<file path="config.mk">
export PLATFORM = ihp-sg13g2
export DESIGN_NAME = seq_pattern_detector_flat
export DESIGN_NICKNAME = d
export VERILOG_FILES = /design/src/rtl/seq_pattern_detector_if.sv /design/src/rtl/seq_pattern_detector.sv /design/src/flat_wrapper.sv
export SDC_FILE = /design/constraint.sdc
export NUM_CORES = 1
export LEC_CHECK = 0
export BUFFER_PORTS_ARGS = -buffer_cell sg13g2_buf_2
export CORE_UTILIZATION = 48
export CTS_CLUSTER_SIZE = 7
export DETAILED_ROUTE_END_ITERATION = 8
export PLACE_DENSITY = 0.69
export SYNTH_ARGS = -nofsm -noshare
export SYNTH_HDL_FRONTEND = slang
export SYNTH_SLANG_ARGS = --single-unit
</file>
<file path="constraint.sdc">
create_clock -name clk -period 3.06 [get_ports clk]
set_clock_uncertainty 0.05 [all_clocks]
set_input_delay 0.918 -clock clk [delete_from_list [all_inputs] [get_ports clk]]
set_output_delay 0.918 -clock clk [all_outputs]
set_load 0.01 [all_outputs]
</file>
<file path="src/rtl/seq_pattern_detector_if.sv">
// Serial data, configuration and match/status bundle for seq_pattern_detector.
// Pure wiring; no latency of its own.
// No backpressure: din_valid only qualifies din, and the detector never stalls the source.
interface seq_pattern_detector_if #(
    parameter int MAX_LEN = 8,
    parameter int CNT_W   = 16
);
    localparam int LEN_W = $clog2(MAX_LEN + 1);

    logic               din;
    logic               din_valid;
    logic               cfg_load;
    logic [MAX_LEN-1:0] cfg_pattern;
    logic [LEN_W-1:0]   cfg_len;
    logic               cfg_overlap;
    logic               clear_count;
    logic               match;
    logic [CNT_W-1:0]   match_count;
    logic               count_sat;
    logic [LEN_W-1:0]   fill;

    // Source side: drives serial data and configuration, observes the results.
    modport master (
        output din, din_valid, cfg_load, cfg_pattern, cfg_len, cfg_overlap, clear_count,
        input  match, match_count, count_sat, fill
    );

    // Detector side.
    modport slave (
        input  din, din_valid, cfg_load, cfg_pattern, cfg_len, cfg_overlap, clear_count,
        output match, match_count, count_sat, fill
    );
endinterface

</file>
<file path="src/rtl/seq_pattern_detector.sv">
// Runtime-programmable serial bit-pattern detector with overlap mode and saturating match counter.
// Latency: match is registered and pulses the cycle after the edge that samples the final pattern bit.
// No backpressure: every valid bit is consumed on arrival; cfg_load takes priority and discards din.
module seq_pattern_detector #(
    parameter int                 MAX_LEN         = 8,
    parameter int                 CNT_W           = 16,
    parameter logic [MAX_LEN-1:0] DEFAULT_PATTERN = MAX_LEN'('b110),
    parameter int                 DEFAULT_LEN     = 3,
    parameter bit                 DEFAULT_OVERLAP = 1'b1
) (
    input  logic                 clk,
    input  logic                 reset,
    seq_pattern_detector_if.slave bus
);
    localparam int LEN_W = $clog2(MAX_LEN + 1);

    // Only MAX_LEN-1 history bits are kept: the candidate is {history, din}, so the oldest
    // bit of a full MAX_LEN window would never take part in a comparison.
    logic [MAX_LEN-2:0] hist_q,    hist_d;
    logic [MAX_LEN-1:0] pattern_q, pattern_d;
    logic [LEN_W-1:0]   len_q,     len_d;
    logic               overlap_q, overlap_d;
    logic [LEN_W-1:0]   fill_q,    fill_d;
    logic               match_q,   match_d;
    logic [CNT_W-1:0]   count_q,   count_d;

    logic [MAX_LEN-1:0] cand;
    logic [MAX_LEN-1:0] len_mask;
    logic [LEN_W-1:0]   fill_inc;
    logic [LEN_W-1:0]   cfg_len_clamped;
    logic               fill_ok;
    logic               hit;

    // Candidate window, length mask and the match decision for the current sample.
    always_comb begin
        cand     = {hist_q, bus.din};
        len_mask = '0;
        for (int i = 0; i < MAX_LEN; i++) begin
            len_mask[i] = (LEN_W'(i) < len_q);
        end
        fill_ok  = ({1'b0, fill_q} + (LEN_W + 1)'(1)) >= {1'b0, len_q};
        hit      = bus.din_valid && !bus.cfg_load && fill_ok
                   && (((cand ^ pattern_q) & len_mask) == '0);
        fill_inc = (fill_q >= len_q) ? len_q : fill_q + LEN_W'(1);

        if (bus.cfg_len == '0) begin
            cfg_len_clamped = LEN_W'(1);
        end else if (bus.cfg_len > LEN_W'(MAX_LEN)) begin
            cfg_len_clamped = LEN_W'(MAX_LEN);
        end else begin
            cfg_len_clamped = bus.cfg_len;
        end
    end

    // Next-state: configuration load, history shift, fill tracking, match pulse and counter.
    always_comb begin
        pattern_d = pattern_q;
        len_d     = len_q;
        overlap_d = overlap_q;
        hist_d    = hist_q;
        fill_d    = fill_q;
        match_d   = 1'b0;
        count_d   = count_q;

        if (bus.cfg_load) begin
            pattern_d = bus.cfg_pattern;
            len_d     = cfg_len_clamped;
            overlap_d = bus.cfg_overlap;
            hist_d    = '0;
            fill_d    = '0;
        end else if (bus.din_valid) begin
            hist_d = cand[MAX_LEN-2:0];
            fill_d = fill_inc;
            if (hit) begin
                match_d = 1'b1;
                // Non-overlapping mode restarts the count so the next match needs len fresh bits.
                if (!overlap_q) begin
                    fill_d = '0;
                end
            end
        end

        // A coincident clear beats the increment; the match pulse itself is unaffected.
        if (bus.clear_count) begin
            count_d = '0;
        end else if (match_d && !(&count_q)) begin
            count_d = count_q + CNT_W'(1);
        end
    end

    // State registers with synchronous reset back to the default configuration.
    always_ff @(posedge clk) begin
        if (reset) begin
            pattern_q <= DEFAULT_PATTERN;
            len_q     <= LEN_W'(DEFAULT_LEN);
            overlap_q <= DEFAULT_OVERLAP;
            hist_q    <= '0;
            fill_q    <= '0;
            match_q   <= 1'b0;
            count_q   <= '0;
        end else begin
            pattern_q <= pattern_d;
            len_q     <= len_d;
            overlap_q <= overlap_d;
            hist_q    <= hist_d;
            fill_q    <= fill_d;
            match_q   <= match_d;
            count_q   <= count_d;
        end
    end

    assign bus.match       = match_q;
    assign bus.match_count = count_q;
    assign bus.count_sat   = &count_q;
    assign bus.fill        = fill_q;

endmodule

</file>
<file path="src/flat_wrapper.sv">
// flat-port wrapper written by rule: the top's interface ports become plain ports
module seq_pattern_detector_flat 
#(
    parameter int                 MAX_LEN         = 8,
    parameter int                 CNT_W           = 16,
    parameter logic [MAX_LEN-1:0] DEFAULT_PATTERN = MAX_LEN'('b110),
    parameter int                 DEFAULT_LEN     = 3,
    parameter bit                 DEFAULT_OVERLAP = 1'b1
)
  (clk, reset, bus_din, bus_din_valid, bus_cfg_load, bus_cfg_pattern, bus_cfg_len, bus_cfg_overlap, bus_clear_count, bus_match, bus_match_count, bus_count_sat, bus_fill);
  seq_pattern_detector_if #(.MAX_LEN(MAX_LEN), .CNT_W(CNT_W)) bus_i ();
  input  logic clk;
  input  logic reset;
  input wire logic [$bits(bus_i.din)-1:0] bus_din;
  input wire logic [$bits(bus_i.din_valid)-1:0] bus_din_valid;
  input wire logic [$bits(bus_i.cfg_load)-1:0] bus_cfg_load;
  input wire logic [$bits(bus_i.cfg_pattern)-1:0] bus_cfg_pattern;
  input wire logic [$bits(bus_i.cfg_len)-1:0] bus_cfg_len;
  input wire logic [$bits(bus_i.cfg_overlap)-1:0] bus_cfg_overlap;
  input wire logic [$bits(bus_i.clear_count)-1:0] bus_clear_count;
  output wire logic [$bits(bus_i.match)-1:0] bus_match;
  output wire logic [$bits(bus_i.match_count)-1:0] bus_match_count;
  output wire logic [$bits(bus_i.count_sat)-1:0] bus_count_sat;
  output wire logic [$bits(bus_i.fill)-1:0] bus_fill;
  assign bus_i.din = bus_din;
  assign bus_i.din_valid = bus_din_valid;
  assign bus_i.cfg_load = bus_cfg_load;
  assign bus_i.cfg_pattern = bus_cfg_pattern;
  assign bus_i.cfg_len = bus_cfg_len;
  assign bus_i.cfg_overlap = bus_cfg_overlap;
  assign bus_i.clear_count = bus_clear_count;
  assign bus_match = bus_i.match;
  assign bus_match_count = bus_i.match_count;
  assign bus_count_sat = bus_i.count_sat;
  assign bus_fill = bus_i.fill;
  seq_pattern_detector #(.MAX_LEN(MAX_LEN), .CNT_W(CNT_W), .DEFAULT_PATTERN(DEFAULT_PATTERN), .DEFAULT_LEN(DEFAULT_LEN), .DEFAULT_OVERLAP(DEFAULT_OVERLAP)) u_core (.clk(clk), .reset(reset), .bus(bus_i));
endmodule
</file>
==> results.yml, run 1 <==
run_status:
  status: "complete, no violations"
global_routing:
  grt_pass1_wl_um: 14600
  grt_pass1_vias: 2452
  antenna_found_initial: 0
  overflow: 0
  track_usage_pct: 7.24
  grt_max_degree: 9
timing:
  finalSetupTns_ps: 0
  worstMarginPinSlew_ps: 423
  drv_slew: 0
  fin_crit_ps: 2220
  finalHoldViolCount: 0
  rsz0062_at_grt: "no"
  max_freq_mhz: 451
  slew_headroom_pct: 83.1
  drv_fanout: 0
  setup_violations: 0
  holdWs_ps: 261
  fin_crit_sh_pct: 72.5
power:
  seqPwrFrac_pct: 68.9
  p_sw_mw: 0.193
  vdd_drop_max_mv: 2.18
  p_leak_nw: 255
  power.density_nw_per_um2: 197
  finalPower_mw: 1.07
  clock_power_share_pct: 23.4
  power_frac_comb_pct: 7.7
  swShare_pct: 18.1
  intPower_mw: 0.875
final_layout:
  multiInputGateArea_um2: 2360
  fillers: 532
  final-seq-area_um2: 2010
  stdcell_count: 411
  final_nets: 425
  antenna_cells: 0
  area_growth_pct: 16.4
  layout-drive-gt1-share_pct: 12.4
synth:
  ys_types: 33
  synth_area_um2: 4670
  synth-seq-cells: 41
  ys_top_cells_by_count: "dfrbpq_1 (41), nand2_1 (41), a21oi_1 (30), nor2_1 (24)"
  syn_avg_cell_area_um2: 14.9
  synth_ff_type: "dfrbpq_1"
  ys_seq_area_share_pct: 43.0
  yosysTopAreaCell: "dfrbpq_1"
  synth.yosys.warnings: 1
  ys_top_cells_by_area: "dfrbpq_1 (43%), nand2_1 (6.4%), a21oi_1 (5.8%)"
  synth_top_area_share_pct: 43.0
  syn_inst: 313
placed_design:
  placed_cells: 395
  gp_congestion: 0.493
  post-dp-hpwl_um: 6920
  io_buffers: 40
clock_network:
  cts_resized: 0
  cts.htree.levels: 3
  cts_tree: "built"
  cts.hold.buffers_added: 0
  numCtsBuffers: 9
  cts_buffer_depth: 2
  clkSlewWorstSetupHoldPaths_ps: 50
  cts.sinks: 41
  clock_latency_ps: 240
  cts-root-buf: "buf_4"
  postCtsSetupBuffers: 0
critical_path:
  timing.rr.end: "u_core.bus.match_count[3]"
  cp-end-kind: "output pin"
  reg2reg_from: "u_core.bus.fill[1]"
  crit_buf_inv: 1
  cp.arrival_ps: 1250
  critPathLaunchType: "flip-flop"
  cp_slowest_cell: "dfrbpq_1"
  r2r_slack_ps: 1180
  crit_fanout: 6
  critPathTopFamily: "simple AND/OR/NAND/NOR gates"
  required_ps: 2090
  crit_type: "flip-flop to output pin"
  cp_slowest_stage_delay_ps: 240
  path_cells: "nand4_1 -> nor3_1 -> nand4_1 -> nor3_1 -> buf_2"
  worst_r2r_path_depth: 7
floorplanning:
  die_h_um: 134
  io-pin-count: 41
  rows: 25
  die_w_um: 134
  taps: 0
  core_area_um2: 9250
  start_util_pct: 50.4
  dieArea_um2: 17800
flow_run:
  cap_violations: 0
routing:
  drc: 0
  detail_route.vias_per_cell: 5.68
  wl_per_cell_um: 21.7
  drtIter0Drc: 181
  drtPass1Iterations: 4
  vias: 2336
  routed_wl_um: 8900
  ant_nets: 0
worst_hold_path:
  min_path_cells: 2
  hold_end: "u_core.pattern_q[0]"
  min_from: "u_core.pattern_q[0]"
  hold_path_class: "flip-flop to flip-flop"
## stage by stage
stage	utilization, %	instance area [um^2]	worst slack (ps)
2_1_floorplan	-	4960	1160
3_3_place_gp	56.9	5260	854
3_5_place_dp	56.9	5260	824
4_1_cts	58.7	5430	819
5_1_grt	58.7	5430	683
6_report	58.7	5430	842
## cells in the final DEF (no fill, tap or decap), types with 5 or more instances in the layout
cell | netlist | layout
nand4_1 | 8 | 8
buf_4 | 2 | 9
inv_1 | 16 | 23
nand3_1 | 17 | 17
a21o_1 | 12 | 12
dfrbpq_1 | 41 | 41
nand2b_1 | 6 | 6
nor2b_1 | 6 | 6
nor3_1 | 10 | 10
buf_2 | 2 | 40
o21ai_1 | 17 | 17
buf_1 | 12 | 20
a21oi_1 | 30 | 30
and2_1 | 10 | 10
a221oi_1 | 10 | 10
tiehi | 1 | 41
nor2_1 | 24 | 24
mux2_1 | 13 | 13
or2_1 | 8 | 8
nand2_1 | 41 | 41
nor4_1 | 5 | 5
## per-layer routing
| metal | routed length (um) | vias to the layer above | global-route usage, % | share of wire [%] |
|---|---|---|---|---|
| Metal4 | 187 | 0 | 0.158 | 2.1 |
| Metal2 | 4520 | 1021 | 17.0 | 51 |
| Metal5 | 0 | - | 0 | 0 |
| Metal1 | - | 1272 | - | - |
| Metal3 | 4200 | 43 | 12.3 | 47 |
## worst register-to-register path, stage by stage, from the launching register on
cell and delay (ps):
dfrbpq_1 240, buf_1 170, nand2b_2 90, o21ai_1 160
nand3_1 260, a221oi_1 410, nand4_1 210, mux2_1 170
## state kept, by name, indices dropped and copies added (netlist names)
register                flops
u_core.len_q                4
u_core.bus.match_count     16
u_core.overlap_q            1
u_core.hist_q               7
u_core.bus.match            1
u_core.pattern_q            8
u_core.bus.fill             4
## cell families after synthesis
| kind of cell | count (synthesis) | synth area share, % |
|---|---|---|
| and+or+nand+nor | 146 | 27.4 |
| other | 1 | 0.156 |
| buffers and inverters | 34 | 6.22 |
| muxes | 13 | 5.05 |
| xor gates and xnor gates | 7 | 2.18 |
| DFF | 41 | 43.0 |
| AOI/OAI and AO/OA | 71 | 16.0 |
## power by group through the flow
stage	Combinational (mW)	Clock [mW]	Sequential, mW
global route	0.0924	0.284	0.736
global placement	0.0782	0	0.745
CTS	0.0806	0.257	0.736
detailed placement	0.0803	0	0.745
finish	0.0817	0.250	0.736
floorplan	0.0607	0	0.744
## area by class of cell
class	instances	share of cell area [%]
clock buffers	9	2.41
clock inverters	7	0.702
inverters	16	1.60
multi-input cells	237	43.5
flip-flops and latches	41	37.0
tie cells	41	5.48
repair buffers	60	9.36
## how the worst max path moves through the flow
stage                              start                        end  slack [ps]  depth (start not counted)
6_report       u_core.bus.match_count[0]              bus_count_sat         840                          5
2_1_floorplan                    bus_din  u_core.bus.match_count[4]        1160                          7
3_5_place_dp               bus_din_valid  u_core.bus.match_count[5]         820                          7
4_1_cts        u_core.bus.match_count[0]              bus_count_sat         820                          5
5_1_grt        u_core.bus.match_count[0]              bus_count_sat         680                          5
3_3_place_gp               bus_din_valid  u_core.bus.match_count[5]         850                          7
Note: power is estimated with default switching activity, not from simulation.
==> run 2: changes to the inputs <==
- PLACE_DENSITY: 0.69 -> 0.71
- clock period: 3.06 -> 2 ns (I/O delays scaled with it)
==> run 2 against run 1 <==
Cell count up 0.97%. Non-clock buffer count up 4. Combinational power up 49%. Via count up 1.1%. Worst setup slack worse by 730 ps. First-iteration DRC count down 15%. Worst hold slack better by 3.2 ps. Cell area up 0.67%. Register-to-register slack worse by 860 ps. Total power up 52%. Critical path type unchanged.
==> results.yml, run 2 (same netlist as run 1, synthesis figures left out) <==
final_layout:
  stdcell_count: 415
  largest_register_ffs: 16
  antenna_cells: 0
  final_nets: 429
  layout-drive-gt1-share_pct: 12.5
  final_cell_mix: "nand2_1 (41), dfrbpq_1 (41), tiehi (41)"
  final_area_um2: 5470
  final_util_pct: 59.1
  area_growth_pct: 17.1
clock_network:
  clkSlewWorstSetupHoldPaths_ps: 40
  cts-root-buf: "buf_4"
  numCtsBuffers: 9
  cts.sinks: 41
  clock_latency_ps: 240
  cts.htree.levels: 3
  cts_tree: "built"
  postCtsSetupBuffers: 0
  cts_buffer_depth: 2
  cts_resized: 0
  cts.hold.buffers_added: 0
critical_path:
  reg2reg_from: "u_core.len_q[1]"
  r2r_slack_ps: 320
  crit_fanout: 6
  worst_r2r_path_depth: 6
  critPathLaunchType: "flip-flop"
  crit_type: "flip-flop to output pin"
  cp.arrival_ps: 1240
  cp-end-kind: "output pin"
  timing.rr.end: "u_core.bus.match_count[3]"
  required_ps: 1350
timing:
  worstMarginPinSlew_ps: 368
  slew_headroom_pct: 85.3
  fin_crit_sh_pct: 94.5
  drv_slew: 0
  max_freq_mhz: 529
  setup_violations: 0
  setup_ws_ps: 109
  finalSetupTns_ps: 0
  holdWs_ps: 264
  rsz0062_at_grt: "no"
  fin_crit_ps: 1890
  drv_fanout: 0
  finalHoldViolCount: 0
power:
  power.density_nw_per_um2: 298
  vdd_drop_max_mv: 3.08
  power_frac_comb_pct: 7.5
  p_sw_mw: 0.288
  finalPower_mw: 1.63
  clock_power_share_pct: 23.3
  swShare_pct: 17.7
  seqPwrFrac_pct: 69.2
  p_leak_nw: 254
  intPower_mw: 1.34
placed_design:
  gp_congestion: 0.498
  io_buffers: 40
  placed_area_um2: 5290
  post-dp-hpwl_um: 6800
  placed_cells: 399
  pre_cts_slack_ps: 248
floorplanning:
  dieArea_um2: 17800
  die_w_um: 134
  taps: 0
  core_area_um2: 9250
  start_util_pct: 50.4
  die_h_um: 134
  rows: 25
  io-pin-count: 41
worst_hold_path:
  hold_path_class: "flip-flop to flip-flop"
  min_from: "u_core.pattern_q[0]"
  hold_end: "u_core.pattern_q[0]"
  min_path_cells: 2
routing:
  drtIter0Drc: 153
  drc: 0
  vias: 2361
  drtPass1Iterations: 4
  wl_per_cell_um: 20.6
  routed_wl_um: 8530
  detail_route.vias_per_cell: 5.69
  ant_nets: 0
global_routing:
  grt_pass1_wl_um: 13900
  grt_max_degree: 9
  antenna_found_initial: 0
  grt_pass1_vias: 2404
  track_usage_pct: 6.85
  overflow: 0
flow_run:
  cap_violations: 0
run_status:
  status: "complete, no violations"
[run 2: how the worst max path moves through the flow]
stage,from,endpoint,slack (ps)
after global routing,u_core.bus.match_count[2],bus_count_sat,30
after floorplan,bus_din,u_core.bus.match_count[4],420
after detailed placement,bus_din_valid,u_core.bus.match_count[11],250
after global placement,bus_din_valid,u_core.bus.match_count[3],320
final,u_core.bus.match_count[0],bus_count_sat,110
after CTS,u_core.bus.match_count[1],bus_count_sat,70
[run 2: per-layer routing]
layer   global-route usage [%]  routed length [um]  up-vias
Metal3                    11.7                4090       40
Metal5                       0                   0        -
Metal2                    16.1                4290     1044
Metal4                  0.0527                 154        0
Metal1                       -                   -     1277
[run 2: power groups by stage]
stage	logic, mW	registers (mW)	clock network, mW
global route	0.139	1.13	0.424
global placement	0.119	1.14	0
finish	0.122	1.13	0.379
CTS	0.121	1.13	0.389
detailed placement	0.121	1.14	0
floorplan	0.0928	1.14	0
[run 2: critical path, cell delays in order, from the launching register on]
cell and delay, ps:
dfrbpq_1 240, nand4_1 230, nor3_2 160, nand4_1 140
nor3_1 130, buf_2 120
[run 2: cell type report]
| type | count | area (um^2) |
|---|---|---|
| clock buffer | 9 | 131 |
| clock inverter | 7 | 38.1 |
| fill | 529 | 3790 |
| inverter | 16 | 87.1 |
| multi-input combinational | 237 | 2370 |
| sequential | 41 | 2010 |
| tie | 41 | 298 |
| timing repair buffer | 64 | 537 |
==> run 3: changes to the inputs <==
- CORE_MARGIN: unset -> 20
==> run 3 against run 2 <==
Core utilization is 0.11 points lower. Cell area is 0.30% higher. Total power is 0.38% higher. Combinational power is 6% higher. Maximum frequency is 0.72% higher. First-iteration DRC count is 29% lower. Critical path type unchanged. Largest cell class unchanged. Largest power group unchanged.
==> results.yml, run 3 (same netlist as run 1, synthesis figures left out) <==
placed_design:
  placed_cells: 399
  io_buffers: 40
  gp_congestion: 0.515
  post-dp-hpwl_um: 7150
routing:
  wl_per_cell_um: 21.8
  detail_route.vias_per_cell: 5.76
  vias: 2389
  drc: 0
  drtPass1Iterations: 4
  drtIter0Drc: 109
  ant_nets: 0
  routed_wl_um: 9060
critical_path:
  crit_fanout: 6
  critPathLaunchType: "flip-flop"
  worst_r2r_path_depth: 6
  cp-end-kind: "output pin"
  crit_type: "flip-flop to output pin"
  cp.arrival_ps: 1230
  required_ps: 1350
run_status:
  status: "complete, no violations"
timing:
  fin_crit_sh_pct: 93.9
  holdWs_ps: 268
  drv_slew: 0
  drv_fanout: 0
  worstMarginPinSlew_ps: 439
  finalHoldViolCount: 0
  max_freq_mhz: 533
  finalSetupTns_ps: 0
  fin_crit_ps: 1880
  rsz0062_at_grt: "no"
  slew_headroom_pct: 82.5
  setup_violations: 0
final_layout:
  area_growth_pct: 17.5
  layout-drive-gt1-share_pct: 12.8
  largest_register_ffs: 16
  final_nets: 429
  final_cell_mix: "nand2_1 (41), dfrbpq_1 (41), tiehi (41)"
  stdcell_count: 415
  fillers: 542
  antenna_cells: 0
clock_network:
  cts.htree.levels: 3
  cts-root-buf: "buf_4"
  cts.sinks: 41
  cts_buffer_depth: 2
  numCtsBuffers: 9
  clock_latency_ps: 230
  clkSlewWorstSetupHoldPaths_ps: 50
  cts_tree: "built"
floorplanning:
  core_area_um2: 9300
  die_h_um: 139
  die_w_um: 139
  io-pin-count: 41
  start_util_pct: 50.2
  taps: 0
  rows: 25
  dieArea_um2: 19200
worst_hold_path:
  hold_path_class: "flip-flop to flip-flop"
  min_path_cells: 2
power:
  vdd_drop_max_mv: 5.68
  seqPwrFrac_pct: 68.9
  p_leak_nw: 252
  power.density_nw_per_um2: 298
  clock_power_share_pct: 23.3
  p_sw_mw: 0.293
  intPower_mw: 1.34
  swShare_pct: 17.9
  power_frac_comb_pct: 7.9
global_routing:
  grt_pass1_vias: 2484
  grt_pass1_wl_um: 14600
  antenna_found_initial: 0
  overflow: 0
  track_usage_pct: 6.58
  grt_max_degree: 9
flow_run:
  cap_violations: 0
-- run 3: cell count changes in the layout (fill, tap and decap cells not counted) --
cell | before | now
buf_1 | 24 | 23
buf_8 | 0 | 1
-- run 3: power groups by stage --
stage                     registers (mW)  logic, mW  clock network, mW
after CTS                           1.13      0.127              0.390
after global routing                1.13      0.144              0.420
after global placement              1.14      0.123                  0
after floorplan                     1.14     0.0928                  0
final                               1.13      0.129              0.380
after detailed placement            1.14      0.126                  0
-- run 3: critical path: stages (launching register included) --
cell	delay, ps
dfrbpq_1	240
nand4_1	210
nor3_2	160
nand4_1	140
nor3_1	130
buf_2	120
-- run 3: through the flow --
stage / worst slack, ps / cell area (um^2) / util [%] / power [mW]
after floorplan: 422 / 4960 / - / 1.23
after global placement: 204 / 5310 / 57.1 / 1.26
after detailed placement: 153 / 5310 / 57.1 / 1.27
after CTS: 70.2 / 5480 / 58.9 / 1.64
after global routing: 0.0926 / 5480 / 59.0 / 1.69
final: 123 / 5480 / 59.0 / 1.63
-- run 3: layer usage --
layer | GRT usage, % | wire [um] | up-vias
Metal1 | - | - | 1284
Metal2 | 16.2 | 4780 | 1074
Metal3 | 10.8 | 4110 | 31
Metal4 | 0 | 164 | 0
Metal5 | 0 | 0 | -
-- run 3: path summary, 6_finish.rpt --
path         slack (ps)                 startpoint                         to
max reg2reg         290            u_core.len_q[1]  u_core.bus.match_count[3]
max                 120  u_core.bus.match_count[2]              bus_count_sat
min reg2reg         270        u_core.pattern_q[5]        u_core.pattern_q[5]
min                 270        u_core.pattern_q[5]        u_core.pattern_q[5]
-- run 3: repair_timing --
action,CTS,global route
setup endpoints to repair,0,1
gates resized for setup,0,1
hold buffers,0,0
setup buffers,0,0
-- run 3: area by class of cell --
| class | instances | area [um^2] | area share (%) |
|---|---|---|---|
| repair buffers | 64 | 553 | 10.1 |
| flip-flops and latches | 41 | 2010 | 36.6 |
| clock buffers | 9 | 131 | 2.38 |
| clock inverters | 7 | 38.1 | 0.695 |
| multi-input cells | 237 | 2370 | 43.2 |
| tie cells | 41 | 298 | 5.43 |
| inverters | 16 | 87.1 | 1.59 |
